[src/rtl/mode_sequencer.sv]
// Clock mode sequencer: debounced three-button set-mode FSM with alarm arming and ringing.
// Optional feature: define AUTO_REPEAT_EN for b2 auto-repeat while held in a set state.
module mode_sequencer #(
  parameter int DEB_CYCLES     = 8,
  parameter int TIMEOUT_CYCLES = 1000,
  parameter int BLINK_CYCLES   = 50,
  parameter int REPEAT_CYCLES  = 20
) (
  input  logic clock,
  input  logic reset,
  input  logic b1,
  input  logic b2,
  input  logic b3,
  input  logic alarm_match,
  output logic set_time,
  output logic set_alarm,
  output logic field,
  output logic inc,
  output logic alarm_en,
  output logic led
);

  localparam int DW = $clog2(DEB_CYCLES + 1);
  localparam int TW = $clog2(TIMEOUT_CYCLES + 1);
  localparam int BW = $clog2(BLINK_CYCLES + 1);

  if (DEB_CYCLES < 1 || TIMEOUT_CYCLES < 1 || BLINK_CYCLES < 1 || REPEAT_CYCLES < 1) begin : g_bad_param
    $error("mode_sequencer: cycle parameters must be at least 1");
  end

  typedef enum logic [2:0] {
    RUN    = 3'd0,
    T_HOUR = 3'd1,
    T_MIN  = 3'd2,
    A_HOUR = 3'd3,
    A_MIN  = 3'd4,
    RING   = 3'd5
  } state_t;

  logic [2:0]    btn_s;
  logic [2:0]    meta_r, sync_r, prev_r, level_r, arm_r, press_r;
  logic [DW-1:0] cnt_r [3];

  assign btn_s = {b3, b2, b1};

  // Synchronize, run-length debounce, and emit armed rising-edge press pulses.
  // arm_r stays low until a stable 0 is seen, so a button held through reset cannot fire.
  always_ff @(posedge clock or negedge reset) begin
    if (!reset) begin
      meta_r  <= 3'b000;
      sync_r  <= 3'b000;
      prev_r  <= 3'b000;
      level_r <= 3'b000;
      arm_r   <= 3'b000;
      press_r <= 3'b000;
      for (int i = 0; i < 3; i++) begin
        cnt_r[i] <= '0;
      end
    end else begin
      meta_r <= btn_s;
      sync_r <= meta_r;
      prev_r <= sync_r;
      for (int i = 0; i < 3; i++) begin
        if (sync_r[i] != prev_r[i]) begin
          cnt_r[i] <= DW'(1);
        end else if (cnt_r[i] != DW'(DEB_CYCLES)) begin
          cnt_r[i] <= cnt_r[i] + DW'(1);
        end else begin
          cnt_r[i] <= cnt_r[i];
        end
        if (cnt_r[i] == DW'(DEB_CYCLES)) begin
          level_r[i] <= prev_r[i];
          arm_r[i]   <= arm_r[i] | ~prev_r[i];
          press_r[i] <= prev_r[i] & ~level_r[i] & arm_r[i];
        end else begin
          level_r[i] <= level_r[i];
          arm_r[i]   <= arm_r[i];
          press_r[i] <= 1'b0;
        end
      end
    end
  end

  logic p1_s, p2_s, p3_s, rise_s;
  logic am_prev_r;
  state_t state_r, state_n;
  logic [TW-1:0] to_r, to_n;
  logic [BW-1:0] blink_r, blink_n;
  logic alarm_en_n, inc_n, led_n;
`ifdef AUTO_REPEAT_EN
  localparam int RW = $clog2(REPEAT_CYCLES + 1);
  logic [RW-1:0] rep_r, rep_n;
`endif

  assign p1_s   = press_r[0];
  assign p2_s   = press_r[1];
  assign p3_s   = press_r[2];
  assign rise_s = alarm_match & ~am_prev_r;

  // Next-state and next-output logic; pulse priority is b3 over b1 over b2.
  always_comb begin
    state_n    = state_r;
    alarm_en_n = alarm_en;
    inc_n      = 1'b0;
    to_n       = '0;
    blink_n    = '0;
    led_n      = alarm_en;
`ifdef AUTO_REPEAT_EN
    rep_n      = '0;
`endif
    case (state_r)
      RUN: begin
        if (p3_s) begin
          alarm_en_n = ~alarm_en;
        end else if (p1_s) begin
          state_n = T_HOUR;
        end else if (rise_s && alarm_en) begin
          state_n = RING;
        end else begin
          state_n = RUN;
        end
      end
      T_HOUR, T_MIN, A_HOUR, A_MIN: begin
        if (p3_s) begin
          state_n = RUN;
        end else if (p1_s) begin
          state_n = (state_r == T_HOUR) ? T_MIN :
                    (state_r == T_MIN)  ? A_HOUR :
                    (state_r == A_HOUR) ? A_MIN : RUN;
        end else if (p2_s) begin
          inc_n = 1'b1;
`ifdef AUTO_REPEAT_EN
        end else if (level_r[1] && rep_r == RW'(REPEAT_CYCLES - 1)) begin
          inc_n = 1'b1;
`endif
        end else if (to_r == TW'(TIMEOUT_CYCLES - 1)) begin
          state_n = RUN;
        end else begin
          to_n = to_r + TW'(1);
`ifdef AUTO_REPEAT_EN
          rep_n = level_r[1] ? rep_r + RW'(1) : RW'(0);
`endif
        end
      end
      RING: begin
        if (p3_s) begin
          state_n = RUN;
        end else begin
          state_n = RING;
        end
      end
      default: begin
        state_n = RUN;
      end
    endcase

    if (state_n == RING) begin
      if (state_r != RING) begin
        led_n   = 1'b1;
        blink_n = '0;
      end else if (blink_r == BW'(BLINK_CYCLES - 1)) begin
        led_n   = ~led;
        blink_n = '0;
      end else begin
        led_n   = led;
        blink_n = blink_r + BW'(1);
      end
    end else begin
      led_n   = alarm_en_n;
      blink_n = '0;
    end
  end

  // FSM state, counters and registered outputs.
  always_ff @(posedge clock or negedge reset) begin
    if (!reset) begin
      state_r   <= RUN;
      to_r      <= '0;
      blink_r   <= '0;
      am_prev_r <= 1'b0;
      set_time  <= 1'b0;
      set_alarm <= 1'b0;
      field     <= 1'b0;
      inc       <= 1'b0;
      alarm_en  <= 1'b0;
      led       <= 1'b0;
`ifdef AUTO_REPEAT_EN
      rep_r     <= '0;
`endif
    end else begin
      state_r   <= state_n;
      to_r      <= to_n;
      blink_r   <= blink_n;
      am_prev_r <= alarm_match;
      set_time  <= (state_n == T_HOUR) || (state_n == T_MIN);
      set_alarm <= (state_n == A_HOUR) || (state_n == A_MIN);
      field     <= (state_n == T_MIN) || (state_n == A_MIN);
      inc       <= inc_n;
      alarm_en  <= alarm_en_n;
      led       <= led_n;
`ifdef AUTO_REPEAT_EN
      rep_r     <= rep_n;
`endif
    end
  end

endmodule
[config.mk]
export PLATFORM = asap7
export DESIGN_NAME = mode_sequencer
export DESIGN_NICKNAME = d
export VERILOG_FILES = /design/src/rtl/mode_sequencer.sv
export SDC_FILE = /design/constraint.sdc
export NUM_CORES = 1
export LEC_CHECK = 0
export BUFFER_PORTS_ARGS = -buffer_cell BUFx2_ASAP7_75t_R
export CELL_PAD_IN_SITES_DETAIL_PLACEMENT = 1
export CELL_PAD_IN_SITES_GLOBAL_PLACEMENT = 2
export CORE_ASPECT_RATIO = 1.75
export CORE_MARGIN = 0.5
export CORE_UTILIZATION = 40
export CORNER = BC
export CTS_BUF_LIST = BUFx16f_ASAP7_75t_R
export CTS_CLUSTER_SIZE = 8
export DETAILED_ROUTE_END_ITERATION = 10
export PLACE_DENSITY = 0.77
export SYNTH_ARGS = -nofsm -noshare
export SYNTH_HDL_FRONTEND = slang
export SYNTH_SLANG_ARGS = --single-unit
[constraint.sdc]
# times in ps, capacitances in fF
create_clock -name clock -period 210 [get_ports clock]
set_clock_uncertainty 20 [all_clocks]
set_input_delay 21 -clock clock [delete_from_list [all_inputs] [get_ports clock]]
set_output_delay 21 -clock clock [all_outputs]
set_load 1 [all_outputs]
==> results.toml, run 1 <==
[run_status]
status = "completed"

[power]
power_frac_comb_pct = 31.9
switchingPower_w = 0.0003715
switching_share_pct = 31.29
irDropWorstVdd_uv = 6280
internal-power_w = 0.0008157
p_seq_share_pct = 36.6
leakagePower_nw = 24.79
clockPowerShare_pct = 31.5
p_per_area_nw_per_um2 = 24150

[timing]
slew_headroom_pct = 78.35
setup_viol = 0
rsz0062_at_grt = "true"
setup_ws_ps = 2.293
drv_slew = 0
hold_violations = 0
fmax_mhz = 4814
period_minus_slack_ps = 207.7
worst_pin_slew_ps = 69.28
min_period_over_period_pct = 98.91

[cts]
root_buffer = "BUFx16f"
clockBufferDepth = 2
clk_latency_ps = 33
cts_tree = "built"
clk_pin_slew_worst_paths_ps = 11
cts.sinks = 56
cts_buffers = 5
htree_levels = 2

[routing]
drt-m2-wl_um = 210
wl_m4_um = 18
wl_per_cell_um = 1.364
dr_total_vias = 2285
ant_nets = 0
routed_wl_um = 596
firstDrtPassIters = 2
route.m3.wl_um = 355
drt_iter0_markers = 17
vias_per_cell = 5.229
drc = 0

[placed_design]
place_area_sq_um = 45.82
pre_cts_ws_ps = 0.3962
gp_congestion = 0.5064
hpwl_um = 445.6
place_inst = 410
portBuffers = 11

[synth]
ys_ff_latch = 56
synth_area_sq_um = 38.33
yosysSeqAreaShare_pct = 55.38
ys_types = 35
synth_warnings = 1
avgSynthCellArea_sq_um = 0.1652
synth_cells = 232

[finish]
num-nets-final = 349
final.fill_count = 644
utilization_pct = 52.75
layout_common_cells = "DFFASRHQNx1, TIEHIx1, INVx1, BUFx2, BUFx3"
layout-drive-gt1-share_pct = 34.40
seqCellArea_sq_um = 21.23
final_area_sq_um = 49.16
multi_input_comb_area_sq_um = 14.97
layoutNonFillerInstCount = 437
area_growth_pct = 28.26
num_antenna_cells = 0

[grt]
grt_max_degree = 37
grt_overflow = 0
grt_pass1_wl_mm = 1.033
grt_pass1_vias = 2325
grt_usage_pct = 7.016

[setup_path]
required_ps = 208
endpoint_kind = "flop"
cp_max_fo = 5
cp.arrival_ps = 206
start_kind = "flop"
critPathKind = "flop to flop"

[min_path]
hold_class = "input port to flop"

[floorplanning]
io_pins = 12
die_area_sq_um = 117.1
start_util_pct = 41.13
fp.coreArea_sq_um = 93.20
die_w_um = 8.399
fp-row-count = 47
die-height_um = 13.95

[flow_run]
cap_violations = 0
-- final cells by class --
cell class                 count  share of cell area [%]
multi-input combinational    138                   30.46
sequential                    56                   43.18
inverter                      31                   2.788
tap                           94                   5.575
clock inverter                 2                  0.3855
timing repair buffer          55                   9.371
tie                           56                   4.982
clock buffer                   5                   3.262
-- power by group through the flow --
stage | clock [W] | combinational (W) | sequential, W
finish | 0.000374 | 0.000379 | 0.000434
floorplan | 0 | 0.000283 | 0.000432
global placement | 0 | 0.000362 | 0.000440
detailed placement | 0 | 0.000364 | 0.000442
global route | 0.000392 | 0.000401 | 0.000440
CTS | 0.000381 | 0.000381 | 0.000435
-- routing by layer --
metal | track usage (%) | vias up | share of wire (%)
M1 | - | 926 | -
M2 | 13.66 | 1315 | 35
M3 | 16.25 | 32 | 60
M4 | 1.711 | 12 | 3.0
M5 | 2.172 | 0 | 1.8
M6 | 0 | 0 | 0
M7 | 0 | - | 0
-- synth_stat cells --
cell         number  area share (%)
DFFASRHQNx1      56              55
INVx1            31             3.5
AND2x2           19             4.3
AND3x1           17             3.9
NAND2x1          17             3.9
OAI21x1          10             3.0
XNOR2x2           9             3.8
NOR2x1            8             1.8
OR3x1             8             1.8
XOR2x2            8             3.3
AND4x1            6             1.6
OA21x2            6             1.6
AND5x1            3            0.91
AOI211x1          3             1.4
NOR3x1            3             1.3
OR2x2             3            0.68
BUFx2             2            0.38
BUFx6f            2            0.76
OA211x2           2            0.61
OR3x2             2            0.53
OR4x1             2            0.53
OR5x1             2            0.61
AND4x2            1            0.30
AO21x2            1            0.27
AO221x1           1            0.38
AO22x1            1            0.34
AO31x2            1            0.61
AO32x1            1            0.30
AOI21x1           1            0.30
BUFx4f            1            0.30
BUFx8             1            0.46
OR2x4             1            0.30
OR3x4             1            0.34
OR4x2             1            0.30
TIEHIx1           1            0.11
-- timing repair --
item / 4_1_cts / 5_1_grt
endpoints found under the setup margin: 2 / 6
hold buffers: 15 / 0
pin swaps: 0 / 7
gates resized for setup: 0 / 1
setup buffers: 3 / 2
hold endpoints to repair: 24 / 0
-- state kept, by name, summed over array words and instances, names as in the netlist, 3 cells and up --
name and count:
cnt_r 12, to_r 10, blink_r 6, arm_r 3, level_r 3, meta_r 3
press_r 3, prev_r 3, state_r 3, sync_r 3
-- cell families after synthesis --
logic type	Yosys count	synth area share, %
AO/OA/AOI/OAI	27	8.825
XOR/XNOR	17	7.113
buffers and inverters	37	5.439
flip-flops	56	55.38
other	1	0.1141
AND/OR/NAND/NOR	94	23.13
-- path summary, 6_finish.rpt --
kind | from | endpoint | slack, ps | cells past startpoint
setup / recovery | to_r[3] | set_time | 2 | 6
hold / removal | b2 | meta_r[1] | 3 | 4
setup reg to reg | to_r[3] | set_time | 2 | 6
hold reg to reg | meta_r[1] | sync_r[1] | 12 | 1
max in group asynchronous | reset | cnt_r[1] | 138 | 4
min in group asynchronous | reset | blink_r[2] | 8 | 4
-- metrics by stage --
| stage | hold slack (ps) | total power (W) | setup TNS [ps] |
|---|---|---|---|
| final | 2.627 | 0.001187 | 0 |
| after global routing | 2.108 | 0.001233 | -0.3267 |
| after CTS | 1.513 | 0.001197 | 0 |
| after detailed placement | 2.183 | 0.0008061 | 0 |
| after global placement | 2.036 | 0.0008019 | 0 |
| after floorplan | -15.90 | 0.0007153 | -1.159 |
-- critical path: stages, from the launching register on --
cell	delay [ps]
DFFASRHQNx1	54
BUFx3	19
NAND2x1	7
OR5x1	36
AO31x2	17
OA211x2	27
NOR3x1	10
No activity file was read; power rests on OpenSTA's default activity.
==> run 2, diff against run 1 <==
Settings changed: CORE_UTILIZATION 40 to 44, PLACE_DENSITY 0.77 to 0.8, REMOVE_ABC_BUFFERS from default to 1.
Clock period 210 ps to 230 ps, I/O delays scaled along.
==> results.toml, run 2 (synthesis gave the netlist of run 1 again) <==
[grt]
grt_overflow = 0
grt_max_degree = 34
grt_pass1_wl_mm = 1.002
grt_pass1_vias = 2259
grt_usage_pct = 7.324

[timing]
drv_slew = 0
min_period_over_period_pct = 94.12
hold_violations = 3
slew_headroom_pct = 63.95
setup_tns_ps = 0
rsz0062_at_grt = "false"
period_minus_slack_ps = 216.5
setup_viol = 0
worst_pin_slew_ps = 115.4
fmax_mhz = 4620
timing.hold.ws_ps = -0.4326

[floorplanning]
die-height_um = 13.35
die_w_um = 8.055
fp.coreArea_sq_um = 84.64
die_area_sq_um = 107.5
fp-row-count = 45
start_util_pct = 45.29
io_pins = 12

[placed_design]
hpwl_um = 444.4
place_inst = 393
portBuffers = 11
gp_congestion = 0.5224

[routing]
dr_total_vias = 2222
ant_nets = 0
vias_per_cell = 5.367
firstDrtPassIters = 2
drc = 0
drt_iter0_markers = 28
wl_per_cell_um = 1.444
routed_wl_um = 598

[run_status]
status = "complete, but fails checks"
violations = "negative hold slack"

[cts]
cts_buffers = 5
cts.sinks = 56
clk_latency_ps = 32
htree_levels = 2
cts_tree = "built"
clockBufferDepth = 2
root_buffer = "BUFx16f"
clk_pin_slew_worst_paths_ps = 10
cts_resized = 0

[setup_path]
critPathKind = "flop to flop"
worstPathCellList = "OR3x2 -> OR5x1 -> AO31x2 -> OA211x2 -> NOR3x1"
critPathLaunch = "to_r[2]"
critPathTopFamily = "simple AND/OR/NAND/NOR gates"
r2r_slack_ps = 14
max_stage_delay_ps = 53
r2r-start = "to_r[2]"
slowest_stage = "DFFASRHQNx1"
endpoint_kind = "flop"
cp_max_fo = 4
required_ps = 227
critical_path_buf_inv_count = 0
cp.arrival_ps = 214
start_kind = "flop"

[finish]
final.fill_count = 583
regMostFlops = "cnt_r"
layout_common_cells = "DFFASRHQNx1, TIEHIx1, INVx1, BUFx2, AND2x2"
reg.largest.list = "cnt_r (12), to_r (10), blink_r (6)"
num_antenna_cells = 0
layout-drive-gt1-share_pct = 30.25
utilization_pct = 56.09
num-nets-final = 329
area_growth_pct = 23.85
layoutNonFillerInstCount = 414
largest_reg_flops = 12

[flow_run]
cap_violations = 0

[power]
leakagePower_nw = 22.20
p_total_w = 0.001045
p_per_area_nw_per_um2 = 22020
irDropWorstVdd_uv = 6493

[min_path]
hold_class = "input port to async pin"
==> run 2: cell types whose count changed in the layout (fill, tap and decap cells not counted) <==
cell	before	now
BUFx3	26	10
BUFx2	26	24
BUFx6f	3	1
CKINVDCx5p33	0	1
INVx1	30	31
INVx5	1	0
==> run 2: power by group <==
group	leakage (nW)	internal (W)	switching, W
combinational	14.4	0.000153	0.000135
sequential	5.98	0.000347	0.0000603
clock	1.82	0.000206	0.000144
==> run 2: worst paths after layout <==
path,to,depth (start not counted)
max,set_time,5
min,meta_r[2],2
max reg2reg,set_time,5
min reg2reg,sync_r[2],1
max in group asynchronous,sync_r[0],3
min in group clock,meta_r[0],4
==> run 2: worst reg2reg max path, stage by stage, from the launching register on <==
cell	delay (ps)
DFFASRHQNx1	53
OR3x2	35
OR5x1	38
AO31x2	19
OA211x2	28
NOR3x1	10
==> run 2: timing repair <==
action	4_1_cts	5_1_grt
hold buffers	13	0
hold endpoints to repair	36	0
setup buffers	0	0
==> run 2: layout make-up <==
cell class	count	area (sq um)	area share, %
clock buffer	5	1.604	3.378
multi-input combinational	138	14.97	31.54
timing repair buffer	35	2.770	5.835
inverter	31	1.356	2.856
clock inverter	3	0.4666	0.9828
tie	56	2.449	5.160
tap	90	2.624	5.528
sequential	56	21.23	44.72
==> run 2: per-layer routing <==
layer	track usage [%]	part of all wire [%]	vias up	wire length (um)
M1	-	-	887	-
M2	12.77	33	1283	197
M3	18.37	62	36	373
M4	1.335	2.2	16	13
M5	2.427	2.2	0	13
M6	0	0	0	0
M7	0	0	-	0
==> run 2: stage by stage <==
step	worst slack, ps	instance area [sq um]
6_report	13.53	47.47
5_1_grt	7.705	47.47
4_1_cts	13.01	47.47
3_5_place_dp	15.20	44.45
3_3_place_gp	16.58	44.45
2_1_floorplan	15.10	40.01
==> run 3, diff against run 2 <==
Settings changed: SETUP_SLACK_MARGIN from default to 40.0.
==> results.toml, run 3 (synthesis gave the netlist of run 1 again) <==
[grt]
grt_pass1_wl_mm = 1.053
grt_usage_pct = 7.715
grt_overflow = 0
grt_max_degree = 34
grt_pass1_vias = 2326

[timing]
min_period_over_period_pct = 89.50
drv_slew = 0
setup_viol = 0
period_minus_slack_ps = 205.9
setup_tns_ps = 0
setup_ws_ps = 24.14
slew_headroom_pct = 63.92
timing.hold.ws_ps = -0.4203
worst_pin_slew_ps = 115.4
rsz0062_at_grt = "true"
fmax_mhz = 4858
hold_violations = 3

[setup_path]
r2r_slack_ps = 24
critPathKind = "flop to flop"
start_kind = "flop"
rr_worst_depth = 5
critical_path_buf_inv_count = 0
r2r-start = "to_r[0]"
endpoint_kind = "flop"
worstPathCellList = "OR3x2 -> OR5x1 -> AO31x2 -> OA211x2 -> NOR3x1"
cp_max_fo = 4
slowest_stage = "DFFASRHQNx1"
max_stage_delay_ps = 49
reg2reg_to = "set_time"
critPathTopFamily = "simple AND/OR/NAND/NOR gates"
cp.arrival_ps = 204
required_ps = 228

[floorplanning]
die_w_um = 8.055
die_area_sq_um = 107.5
die-height_um = 13.35
fp.coreArea_sq_um = 84.64
fp-row-count = 45
start_util_pct = 45.29
io_pins = 12

[power]
p_seq_share_pct = 36.2
leakagePower_nw = 25.50
switchingPower_w = 0.0003548
p_per_area_nw_per_um2 = 22010
power_frac_comb_pct = 31.9
clockPowerShare_pct = 31.9
switching_share_pct = 32.30
internal-power_w = 0.0007435
irDropWorstVdd_uv = 6686

[finish]
seqCellArea_sq_um = 21.23
layout_common_cells = "DFFASRHQNx1, TIEHIx1, BUFx3, INVx1, BUFx2"
reg.largest.list = "cnt_r (12), to_r (10), blink_r (6)"
layout-drive-gt1-share_pct = 35.55
multi_input_comb_area_sq_um = 15.40
num-nets-final = 351
area_growth_pct = 30.16
num_antenna_cells = 0
largest_reg_flops = 12
final.fill_count = 587
layoutNonFillerInstCount = 436
regMostFlops = "cnt_r"

[cts]
clk_latency_ps = 33
cts.sinks = 56
htree_levels = 2
cts_tree = "built"
clk_pin_slew_worst_paths_ps = 10
clockBufferDepth = 2
root_buffer = "BUFx16f"
cts_buffers = 5

[placed_design]
portBuffers = 11
place_inst = 393
pre_cts_ws_ps = 15.20
gp_congestion = 0.5224
hpwl_um = 444.4

[routing]
drt_iter0_markers = 50
vias_per_cell = 5.422
routed_wl_um = 638
dr_total_vias = 2364
wl_per_cell_um = 1.463
firstDrtPassIters = 4
drc = 0
ant_nets = 0

[run_status]
status = "complete, but fails checks"
violations = "negative hold slack"

[flow_run]
cap_violations = 0

[min_path]
hold_class = "input port to async pin"
-- run 3: worst register-to-register path, stage delays in order, from the launching register on --
cell and delay (ps):
DFFASRHQNx1 49, OR3x2 30, OR5x1 37, AO31x2 18, OA211x2 28, NOR3x1 10
-- run 3: what timing repair did --
| action | CTS | global route |
|---|---|---|
| setup buffers | 16 | 6 |
| resized for setup | 2 | 3 |
| hold buffers | 13 | 0 |
| setup endpoints to repair | 19 | 19 |
| pin swaps | 14 | 13 |
| endpoints found under the hold margin | 36 | 0 |
-- run 3: worst max path at each step --
stage                 start  endpoint  slack (ps)  depth (start not counted)
floorplan           to_r[7]  set_time          15                          5
global placement    to_r[2]  set_time          17                          5
detailed placement  to_r[2]  set_time          15                          5
CTS                 to_r[8]  set_time          23                          5
global route        to_r[0]  set_time          20                          5
finish              to_r[0]  set_time          24                          5
-- run 3: metrics by stage --
step                      power [W]  util [%]  hold WS [ps]  area, sq um
after floorplan           0.0006346         -        -13.90        40.01
after global placement    0.0006926     52.52         4.028        44.45
after detailed placement  0.0006964     52.52         4.099        44.45
after CTS                  0.001088     58.17         1.894        49.24
after global routing       0.001131     58.95         3.413        49.89
final                      0.001098     58.95       -0.4203        49.89
-- run 3: routing by layer --
layer / part of all wire [%] / routed length, um / global-route usage (%)
M7: 0 / 0 / 0
M6: 0 / 0 / 0
M5: 2.0 / 13 / 2.427
M4: 2.2 / 14 / 1.335
M3: 62 / 395 / 19.32
M2: 34 / 214 / 13.68
-- run 3: layout make-up --
type | instances | area share, %
sequential | 56 | 42.55
multi-input combinational | 138 | 30.86
timing repair buffer | 57 | 9.527
tap | 90 | 5.260
tie | 56 | 4.909
clock buffer | 5 | 3.214
inverter | 31 | 2.747
clock inverter | 3 | 0.9351
-- run 3: power groups by stage --
stage	Combinational (W)	Sequential (W)	Clock, W
after floorplan	0.000225	0.000409	0
after global placement	0.000282	0.000410	0
after detailed placement	0.000284	0.000412	0
after CTS	0.000335	0.000397	0.000356
after global routing	0.000366	0.000400	0.000364
final	0.000351	0.000397	0.000351
